File: src/rtl/dds_param_scheduler.sv
// Timed parameter source for the DDS phase MAC: free-running timestamp plus a FIFO of
// profile commands, each applied on the cycle the timestamp reaches its target time.
module dds_param_scheduler #(
    parameter int DEPTH = 8,
    parameter int TS_W  = 48
) (
    input  logic                       clk,
    input  logic                       resetn,
    input  logic                       cmd_valid,
    output logic                       cmd_ready,
    input  logic [TS_W-1:0]            cmd_time,
    input  logic [TS_W-1:0]            cmd_freq,
    input  logic [13:0]                cmd_phase,
    input  logic                       cmd_reset_phase,
    input  logic                       flush,
    input  logic                       ts_load,
    input  logic [TS_W-1:0]            ts_load_value,
    output logic [TS_W-1:0]            timestamp,
    output logic [TS_W-1:0]            freq,
    output logic [TS_W-1:0]            timeoffset,
    output logic [13:0]                phase,
    output logic                       applied,
    output logic                       late,
    output logic [$clog2(DEPTH):0]     level
);

    localparam int AW = $clog2(DEPTH);
    localparam int LW = AW + 1;

    logic [TS_W-1:0] time_mem_r  [0:DEPTH-1];
    logic [TS_W-1:0] freq_mem_r  [0:DEPTH-1];
    logic [13:0]     phase_mem_r [0:DEPTH-1];
    logic            rp_mem_r    [0:DEPTH-1];

    logic [AW-1:0]   wr_ptr_r;
    logic [AW-1:0]   rd_ptr_r;
    logic [LW-1:0]   count_r;

    logic [TS_W-1:0] ts_next_s;
    logic [TS_W-1:0] head_time_s;
    logic            head_valid_s;
    logic            full_s;
    logic            apply_s;
    logic            past_s;
    logic            push_s;

    // Next timestamp, head compare and push/pop qualification.
    always_comb begin
        ts_next_s    = ts_load ? ts_load_value : (timestamp + TS_W'(1));
        head_time_s  = time_mem_r[rd_ptr_r];
        head_valid_s = (count_r != LW'(0));
        full_s       = (count_r == LW'(DEPTH));
        // Unsigned compare with no wrap handling: anything at or behind ts_next is due.
        apply_s      = head_valid_s && (head_time_s <= ts_next_s);
        past_s       = head_valid_s && (head_time_s <  ts_next_s);
        push_s       = cmd_valid && !full_s && !flush;
    end

    assign cmd_ready = !full_s;
    assign level     = count_r;

    // Command storage; contents are don't-care while not counted as queued.
    always_ff @(posedge clk) begin
        if (push_s) begin
            time_mem_r[wr_ptr_r]  <= cmd_time;
            freq_mem_r[wr_ptr_r]  <= cmd_freq;
            phase_mem_r[wr_ptr_r] <= cmd_phase;
            rp_mem_r[wr_ptr_r]    <= cmd_reset_phase;
        end
    end

    // FIFO pointers and occupancy; flush empties the queue but never blocks an apply.
    always_ff @(posedge clk) begin
        if (!resetn) begin
            wr_ptr_r <= AW'(0);
            rd_ptr_r <= AW'(0);
            count_r  <= LW'(0);
        end else if (flush) begin
            wr_ptr_r <= AW'(0);
            rd_ptr_r <= AW'(0);
            count_r  <= LW'(0);
        end else begin
            if (push_s) begin
                wr_ptr_r <= wr_ptr_r + AW'(1);
            end
            if (apply_s) begin
                rd_ptr_r <= rd_ptr_r + AW'(1);
            end
            case ({push_s, apply_s})
                2'b10:   count_r <= count_r + LW'(1);
                2'b01:   count_r <= count_r - LW'(1);
                default: count_r <= count_r;
            endcase
        end
    end

    // Timestamp and MAC parameters update on the same edge so they stay aligned.
    always_ff @(posedge clk) begin
        if (!resetn) begin
            timestamp  <= TS_W'(0);
            freq       <= TS_W'(0);
            timeoffset <= TS_W'(0);
            phase      <= 14'd0;
            applied    <= 1'b0;
            late       <= 1'b0;
        end else begin
            timestamp <= ts_next_s;
            applied   <= apply_s;
            late      <= past_s;
            if (apply_s) begin
                freq  <= freq_mem_r[rd_ptr_r];
                phase <= phase_mem_r[rd_ptr_r];
                // Offset chosen so timestamp + timeoffset is zero on the apply cycle.
                if (rp_mem_r[rd_ptr_r]) begin
                    timeoffset <= TS_W'(0) - ts_next_s;
                end
            end
        end
    end

endmodule
File: config.mk
export PLATFORM = asap7
export DESIGN_NAME = dds_param_scheduler
export DESIGN_NICKNAME = d
export VERILOG_FILES = /design/src/rtl/dds_param_scheduler.sv
export SDC_FILE = /design/constraint.sdc
export NUM_CORES = 1
export LEC_CHECK = 0
export ABC_AREA = 1
export BUFFER_PORTS_ARGS = -buffer_cell BUFx2_ASAP7_75t_R
export CAP_MARGIN = 0
export CORE_ASPECT_RATIO = 1.75
export CORE_MARGIN = 2.5
export CORE_UTILIZATION = 40
export CORNER = TC
export DETAILED_ROUTE_END_ITERATION = 12
export SETUP_SLACK_MARGIN = 10.0
export SYNTH_ARGS = -nofsm -noshare
export SYNTH_HDL_FRONTEND = slang
export SYNTH_SLANG_ARGS = --single-unit
export TNS_END_PERCENT = 50
File: constraint.sdc
# times in ps, capacitances in fF
create_clock -name clk -period 1025 [get_ports clk]
set_input_delay 51.25 -clock clk [delete_from_list [all_inputs] [get_ports clk]]
set_output_delay 51.25 -clock clk [all_outputs]
set_load 5 [all_outputs]
==> results.cfg, run 1 <==
[timing]
fin_crit_sh_pct = 82.4
fin_tns_setup_ps = 0
worst_slew_pin_slew_ps = 316
slew_headroom_pct = 1.30
maxSlewViolCount = 0
finalHoldViolCount = 0
finalClockSkew_ps = 14.4
rsz0062_at_grt = no
fmax_ghz = 1.18
period_minus_slack_ps = 845
finalSetupViolations = 0

[synth]
ys_seq_area_share_pct = 40.8
synth_top_area_share_pct = 40.8
synth-async-reset-ratio_pct = 0
netlist_area_um2 = 759
synth-warning-count = 1
synth_common_cells = DFFHQNx1 (1061), AO21x1 (986), INVx1 (863), NOR2x1 (706), OA21x2 (669)
synth_area_leaders = DFFHQNx1 (41%), AO21x1 (11%), OA21x2 (9.0%)
ys.flop_type = DFFHQNx1
synth_cells = 6223
synth_nets = 6388
ys_seq_elements = 1061
yosysUniqueCellTypes = 37
yosysTopAreaCell = DFFHQNx1
syn_area_per_cell_um2 = 0.122
yosysMostFrequentCell = DFFHQNx1

[detailed_routing]
drtPass1Iterations = 4
drtIter0Drc = 1003
detail-route-antenna-nets = 0
dr_wl_m4_mm = 1.57
remaining_drc_errors = 0
avgRoutedWirePerCell_um = 2.85
routed_wl_mm = 19.8
viasPerCell = 7.48
vias = 52088
wl_m2_mm = 7.20
m3RoutedLength_mm = 10.6

[cts]
post_cts_resized = 0
cts_buffers = 53
postCtsSetupBuffers = 0
cts_max_level = 2
cts.sinks = 1061
worstSkewPairLatency_ps = 101
cts_tree = built
cts_buffer_depth = 3
cts.reportedPaths.clkPinSlew_ps = 21
ctsRootBufferMaster = BUFx16f

[worst_hold_path]
min_path_type = input pin to register

[floorplan]
die_h_um = 62.6
start_util_pct = 40.3
die-area_um2 = 2380
core-area_um2 = 1880
placementRows = 212
ios = 329
chipWidth_um = 37.9

[pwr]
p_leak_uw = 0.771
power.density_nw_per_um2 = 3600
peakVddDrop_mv = 3.72

[setup_path]
end_kind = register
crit_slowest_cell = DFFHQNx3
worstSetupPathType = register to register
required_ps = 1113
worst-path-max-fanout = 56
start_kind = register
max_stage_delay_ps = 113
crit_chain = INVx4, BUFx6f, AO21x1, AO21x1, AOI21x1, AOI21x1, INVx1, OAI21x1, NAND2x1, NOR2x1, NAND2x2, NOR2x1, NAND3x2, NOR3x1, INVx2, OAI21x1, NAND2x2, INVx2, OA21x2
worst_ep_arrival_time_ps = 933

[place]
io_buffers = 328
gp_congestion = 0.577
hpwlAfterDp_mm = 13.1

[final_layout]
final_core_util_pct = 43.3
layout-drive-gt1-share_pct = 23.2
nets = 6550
syn_to_final_growth_pct = 7.45
nFillCells = 9570
antennaDiodeCount = 0

[status]
status = complete, no violations

[global_routing]
grt_usage_pct = 9.74
grt_pass1_wl_mm = 28.8
use_m4_pct = 2.29
grt-ovfl-total = 0
grt_max_degree = 121
grt_pass1_vias = 47381
grt-busiest-layer = M3
grtUsagem3_pct = 22.3
grtUsagem2_pct = 20.3

[flow_run]
maxCapViolCount = 0
layout make-up:
class / count / area (um^2) / area share [%]
clock buffer: 81 / 28.5 / 3.49
clock inverter: 17 / 2.54 / 0.311
inverter: 868 / 38.3 / 4.69
multi-input combinational: 3883 / 381 / 46.7
sequential: 1061 / 310 / 38.0
tap: 531 / 15.5 / 1.90
timing repair buffer: 518 / 40.3 / 4.94
worst paths after layout:
kind	cells past startpoint	slack [ps]	from	end
hold reg to reg	1	58	freq[25]	freq[25]
setup reg to reg	19	180	register	timeoffset[18]
setup / recovery	19	180	register	timeoffset[18]
hold / removal	4	14	ts_load_value[18]	timestamp[18]
per-layer routing:
| metal | part of all wire (%) | up-vias |
|---|---|---|
| M1 | - | 20336 |
| M2 | 36 | 29359 |
| M3 | 53 | 2173 |
| M4 | 7.9 | 220 |
| M5 | 2.4 | 0 |
| M6 | 0 | 0 |
| M7 | 0 | - |
logic make-up (layout without fill, tap and decap cells):
group | Yosys count | in the layout | share of synthesized area [%]
compound gates | 2201 | 2201 | 29.5
simple gates | 1624 | 1624 | 19.4
buf+inv | 1279 | 1484 | 9.06
flops | 1061 | 1061 | 40.8
xor+xnor | 56 | 56 | 1.19
fa+ha+maj | 2 | 2 | 0.0442
worst max-delay path, delay by kind of cell (launching register included):
kind            cells  cell delay, ps
buf+inv             5             251
simple gates        7             195
compound gates      7             189
flops               1             113
sequential cells by signal, summed over array words and instances, names as in the netlist, 8 cells and up, named ones only:
signal	flops
freq	48
freq_mem_r	384
phase	14
phase_mem_r	112
rp_mem_r	8
time_mem_r	384
timeoffset	48
timestamp	48
timing repair:
action                                  in CTS  in global routing
endpoints found under the setup margin       0                  0
hold buffers                               130                  0
hold endpoints to repair                   410                  0
placed cells by master (no fill, tap or decap), types with 54 or more instances in the layout:
| cell type | instances |
|---|---|
| NOR2x1 | 706 |
| NAND2x1 | 605 |
| AOI21x1 | 144 |
| DFFHQNx1 | 1055 |
| AO22x1 | 125 |
| AND2x2 | 99 |
| AO21x1 | 986 |
| BUFx2 | 464 |
| OAI21x1 | 207 |
| AND3x1 | 108 |
| OA21x2 | 669 |
| BUFx24 | 54 |
| INVx1 | 857 |
| AOI211x1 | 66 |
through the flow:
step	cells	total power [uW]	worst slack, ps	cell area [um^2]	hold WS, ps
floorplan	6223	1800	370	759	56.4
global placement	6731	1890	238	775	58.5
detailed placement	6731	1890	229	775	57.9
CTS	6959	2950	217	816	0.460
global route	6959	3000	162	816	8.74
finish	6959	2930	180	816	14.3
power breakdown:
group / switching (uW) / total (uW) / internal, uW
combinational: 257 / 469 / 212
clock: 448 / 1080 / 628
sequential: 42.1 / 1390 / 1350
total: 747 / 2930 / 2190
Power figures use the tool's default switching activity.
==> run 2, diff against run 1 <==
==> constraint.sdc (replaced) <==
# times in ps, capacitances in fF
create_clock -name clk -period 797 [get_ports clk]
set_input_delay 39.85 -clock clk [delete_from_list [all_inputs] [get_ports clk]]
set_output_delay 39.85 -clock clk [all_outputs]
set_load 5 [all_outputs]
==> results.cfg, run 2 (synthesized netlist as in run 1, its figures left out) <==
[final_layout]
syn_to_final_growth_pct = 9.12
nFillCells = 9612
seq_area_um2 = 310
antennaDiodeCount = 0
final_cell_mix = DFFHQNx1 (1055), AO21x1 (986), INVx1 (857)
nets = 6716
reg_top3 = freq_mem_r: 384 flops, time_mem_r: 384 flops, phase_mem_r: 112 flops
final_common_cell = DFFHQNx1
multi_input_area_um2 = 381
layout-drive-gt1-share_pct = 25.1

[cts]
postCtsSetupBuffers = 0
cts.reportedPaths.clkPinSlew_ps = 17
cts.sinks = 1061
cts_tree = built
cts_max_level = 2
post_cts_resized = 0
worstSkewPairLatency_ps = 101
ctsRootBufferMaster = BUFx16f
cts_buffer_depth = 3
cts_buffers = 53

[worst_hold_path]
min_path_type = input pin to register
whs_path_depth = 4
hold_end = timestamp[45]
hold_start = ts_load_value[45]

[pwr]
power.density_nw_per_um2 = 4550
power_frac_comb_pct = 16.5
peakVddDrop_mv = 7.40
switching_share_pct = 25.4
p_clk_share_pct = 36.2
p_int_uw = 2810
p_leak_uw = 0.792
switchingPower_uw = 958
p_seq_share_pct = 47.4

[detailed_routing]
viasPerCell = 7.40
vias = 52716
wl_m2_mm = 7.31
dr_wl_m4_mm = 1.48
remaining_drc_errors = 0
avgRoutedWirePerCell_um = 2.77
drtIter0Drc = 950
drtPass1Iterations = 6
detail-route-antenna-nets = 0
m3RoutedLength_mm = 10.5
routed_wl_mm = 19.7

[floorplan]
die_h_um = 62.6
placementRows = 212
ios = 329
start_util_pct = 40.3
core-area_um2 = 1880
die-area_um2 = 2380
chipWidth_um = 37.9

[setup_path]
worstSetupPathType = register to register
start_kind = register
r2r_slack_ps = 51
worst_ep_arrival_time_ps = 825
worst-path-max-fanout = 107
end_kind = register
reg2regPathDepth = 15
reg2reg_to = freq[39]
required_ps = 876

[status]
status = complete, no violations

[timing]
fin_crit_sh_pct = 93.6
worst_slew_pin_slew_ps = 299
period_minus_slack_ps = 746
finalHoldViolCount = 0
maxSlewViolCount = 0
rsz0062_at_grt = no
slew_headroom_pct = 6.60
fin_tns_setup_ps = 0
finalClockSkew_ps = 14.1
finalSetupViolations = 0
fin_ws_ps = 51.2
fmax_ghz = 1.34

[flow_run]
maxCapViolCount = 0

[place]
gp_congestion = 0.571
place_ws_ps = 110
io_buffers = 328
hpwlAfterDp_mm = 13.0

[global_routing]
grt-ovfl-total = 0
grt_usage_pct = 9.67
grt_max_degree = 119
grt_pass1_vias = 48154
grt_pass1_wl_mm = 28.8
run 2: changes by cell type in the layout (fill, tap and decap cells not counted), sizes merged:
| cell | previous run | this run |
|---|---|---|
| BUF | 599 | 766 |
| CKINVDC | 4 | 2 |
| INV | 881 | 878 |
run 2: through the flow:
stage          area, um^2  cells  util [%]  hold WS [ps]  power [uW]
2_1_floorplan         759   6223         -          50.7        2320
3_3_place_gp          778   6750      41.3          58.2        2430
3_5_place_dp          778   6750      41.3          58.1        2440
4_1_cts               828   7120      44.0        0.0611        3790
5_1_grt               828   7121      44.0          6.94        3850
6_report              828   7121      44.0          14.3        3770
run 2: metal layers:
layer  global-route usage, %  up-vias
M1                         -    20664
M2                      20.5    29551
M3                      22.1     2277
M4                      2.13      222
M5                      1.60        2
M6                         0        0
M7                         0        -
run 2: cell type report:
cell class / instances / share of cell area [%]
Tap cell: 531 / 1.87
Clock buffer: 82 / 3.40
Multi-Input combinational cell: 3883 / 46.0
Inverter: 868 / 4.62
Sequential cell: 1061 / 37.4
Timing Repair Buffer: 684 / 6.56
Clock inverter: 12 / 0.190
run 2: what timing repair did:
action,in CTS,in global routing
endpoints found under the setup margin,0,0
endpoints found under the hold margin,647,0
hold buffers,276,0
run 2: power groups by stage:
stage	logic, uW	registers [uW]	clock network [uW]
after floorplan	488	1830	0
after global placement	594	1840	0
after global routing	650	1790	1420
after detailed placement	596	1840	0
final	620	1780	1360
after CTS	624	1790	1380
run 2: worst max-delay path, cell delays in order, from the launching register on:
cell and delay, ps:
DFFHQNx3 82, BUFx10 40, AO21x1 55, AO21x1 24, AO21x1 22, NAND2x1 36
NAND2x1 24, NAND2x1 21, NOR2x1 17, NAND2x1 24, INVx1 19, NAND3x2 26
NOR3x1 25, AOI21x1 31, BUFx6f 63, AOI211x1 54
run 2: worst max path at each step:
| stage | start | slack, ps | end | depth (start not counted) |
|---|---|---|---|---|
| 6_report | register | 51 | freq[39] | 15 |
| 5_1_grt | register | 40 | rd_ptr_r[2] | 19 |
| 4_1_cts | timestamp[0] | 105 | rd_ptr_r[2] | 21 |
| 3_5_place_dp | timestamp[0] | 110 | timeoffset[18] | 20 |
| 2_1_floorplan | timestamp[10] | 142 | level[2] | 26 |
| 3_3_place_gp | timestamp[0] | 115 | timeoffset[18] | 20 |
==> run 3, diff against run 2 <==
--- a/config.mk
+++ b/config.mk
@@ -6,7 +6,7 @@
 export NUM_CORES = 1
 export LEC_CHECK = 0
 export ABC_AREA = 1
-export BUFFER_PORTS_ARGS = -buffer_cell BUFx2_ASAP7_75t_R
+export BUFFER_PORTS_ARGS = -buffer_cell BUFx4_ASAP7_75t_R
 export CAP_MARGIN = 0
 export CORE_ASPECT_RATIO = 1.75
 export CORE_MARGIN = 2.5
==> results.cfg, run 3 (synthesized netlist as in run 1, its figures left out) <==
[status]
status = complete, but fails checks
violations = slew limit

[timing]
finalHoldViolCount = 0
finalSetupViolations = 0
slew_headroom_pct = -17.2
fin_crit_sh_pct = 95.4
finalClockSkew_ps = 15.3
maxSlewViolCount = 46
period_minus_slack_ps = 760
hold_slack_ps = 15.5
rsz0062_at_grt = no
worst_slew_pin_slew_ps = 375
fmax_ghz = 1.32
fin_tns_setup_ps = 0

[cts]
post_cts_resized = 0
cts_buffer_depth = 3
cts.reportedPaths.clkPinSlew_ps = 25
cts_tree = built
cts.sinks = 1061
ctsRootBufferMaster = BUFx16f
worstSkewPairLatency_ps = 102
cts_buffers = 53
cts_max_level = 2

[flow_run]
maxCapViolCount = 0

[final_layout]
final_cell_mix = DFFHQNx1 (1055), AO21x1 (986), INVx1 (857)
antennaDiodeCount = 0
nets = 6594
seq_area_um2 = 310
final_cell_count_no_fill = 7002
layout-drive-gt1-share_pct = 23.7
reg_top3 = freq_mem_r: 384 flops, time_mem_r: 384 flops, phase_mem_r: 112 flops
nFillCells = 9570
multi_input_area_um2 = 381
final_common_cell = DFFHQNx1
syn_to_final_growth_pct = 9.08

[global_routing]
grt-ovfl-total = 0
grt_usage_pct = 9.63
grt_pass1_wl_mm = 28.6
grt_max_degree = 167
grt_pass1_vias = 46827

[detailed_routing]
drtIter0Drc = 779
routed_wl_mm = 19.6
avgRoutedWirePerCell_um = 2.80
vias = 52198
remaining_drc_errors = 0
drtPass1Iterations = 4
dr_wl_m4_mm = 1.36
m3RoutedLength_mm = 10.5
wl_m2_mm = 7.36
viasPerCell = 7.45
detail-route-antenna-nets = 0

[floorplan]
core-area_um2 = 1880
start_util_pct = 40.3
ios = 329
placementRows = 212
chipWidth_um = 37.9
die_h_um = 62.6
die-area_um2 = 2380

[setup_path]
worst-path-max-fanout = 103
reg2regPathDepth = 20
r2r_slack_ps = 37
cp-endpoint = timeoffset[10]
start_kind = register
required_ps = 877
end_kind = register
worstSetupPathType = register to register
reg2reg_to = timeoffset[10]
worst_ep_arrival_time_ps = 840

[pwr]
power.total_uw = 3730
peakVddDrop_mv = 4.43
power.density_nw_per_um2 = 4500
p_leak_uw = 0.801

[worst_hold_path]
min_path_type = input pin to register

[place]
gp_congestion = 0.573
hpwlAfterDp_mm = 12.9
io_buffers = 328
dp_cells = 6744
-- run 3: routing by layer --
layer	global-route usage (%)	share of wire, %	up-vias
M7	0	0	-
M5	1.20	1.6	0
M2	20.8	38	29334
M4	1.82	7.0	187
M6	0	0	0
M3	22.1	54	2256
M1	-	-	20421
-- run 3: worst max-delay path: stages, from the launching register on --
cell	delay, ps
DFFHQNx3	73
INVx4	31
BUFx24	49
AO21x1	54
AO21x1	25
AOI21x1	15
AOI21x1	20
INVx1	21
OAI21x1	19
NAND2x1	21
NOR2x1	21
NAND2x2	20
NOR2x1	22
NAND3x2	29
NOR3x1	26
INVx2	13
OAI21x1	26
NAND2x2	27
BUFx3	64
OA21x2	48
OA21x2	22
-- run 3: what timing repair did --
item,in CTS,in global routing
hold buffers,160,0
endpoints found under the hold margin,435,0
setup buffers,0,0
-- run 3: how the worst min path moves through the flow --
| stage | to | start | slack [ps] | cells past startpoint |
|---|---|---|---|---|
| 3_3_place_gp | freq[25] | freq[25] | 58 | 1 |
| 2_1_floorplan | rp_mem_r[0] | cmd_reset_phase | 51 | 1 |
| 4_1_cts | timestamp[25] | ts_load_value[25] | 0.06 | 4 |
| 3_5_place_dp | freq[15] | freq[15] | 58 | 1 |
| 6_report | timestamp[27] | ts_load_value[27] | 15 | 5 |
| 5_1_grt | time_mem_r[0][14] | cmd_time[14] | 9 | 4 |
-- run 3: through the flow --
stage / util (%) / cell area, um^2 / setup slack [ps]
after global routing: 44.0 / 828 / 52.6
after floorplan: - / 759 / 142
after detailed placement: 41.8 / 787 / 100
final: 44.0 / 828 / 36.8
after global placement: 41.8 / 787 / 108
after CTS: 44.0 / 828 / 97.3
-- run 3: power by group --
part           internal (uW)  total, uW  switching, uW
sequential              1730       1780           52.3
clock                    754       1320            563
combinational            294        629            335
-- run 3: layout make-up --
| cell class | count | area share (%) |
|---|---|---|
| Clock buffer | 87 | 3.27 |
| Clock inverter | 10 | 0.210 |
| Inverter | 868 | 4.62 |
| Multi-Input combinational cell | 3883 | 46.0 |
| Sequential cell | 1061 | 37.4 |
| Tap cell | 531 | 1.87 |
| Timing Repair Buffer | 562 | 6.64 |
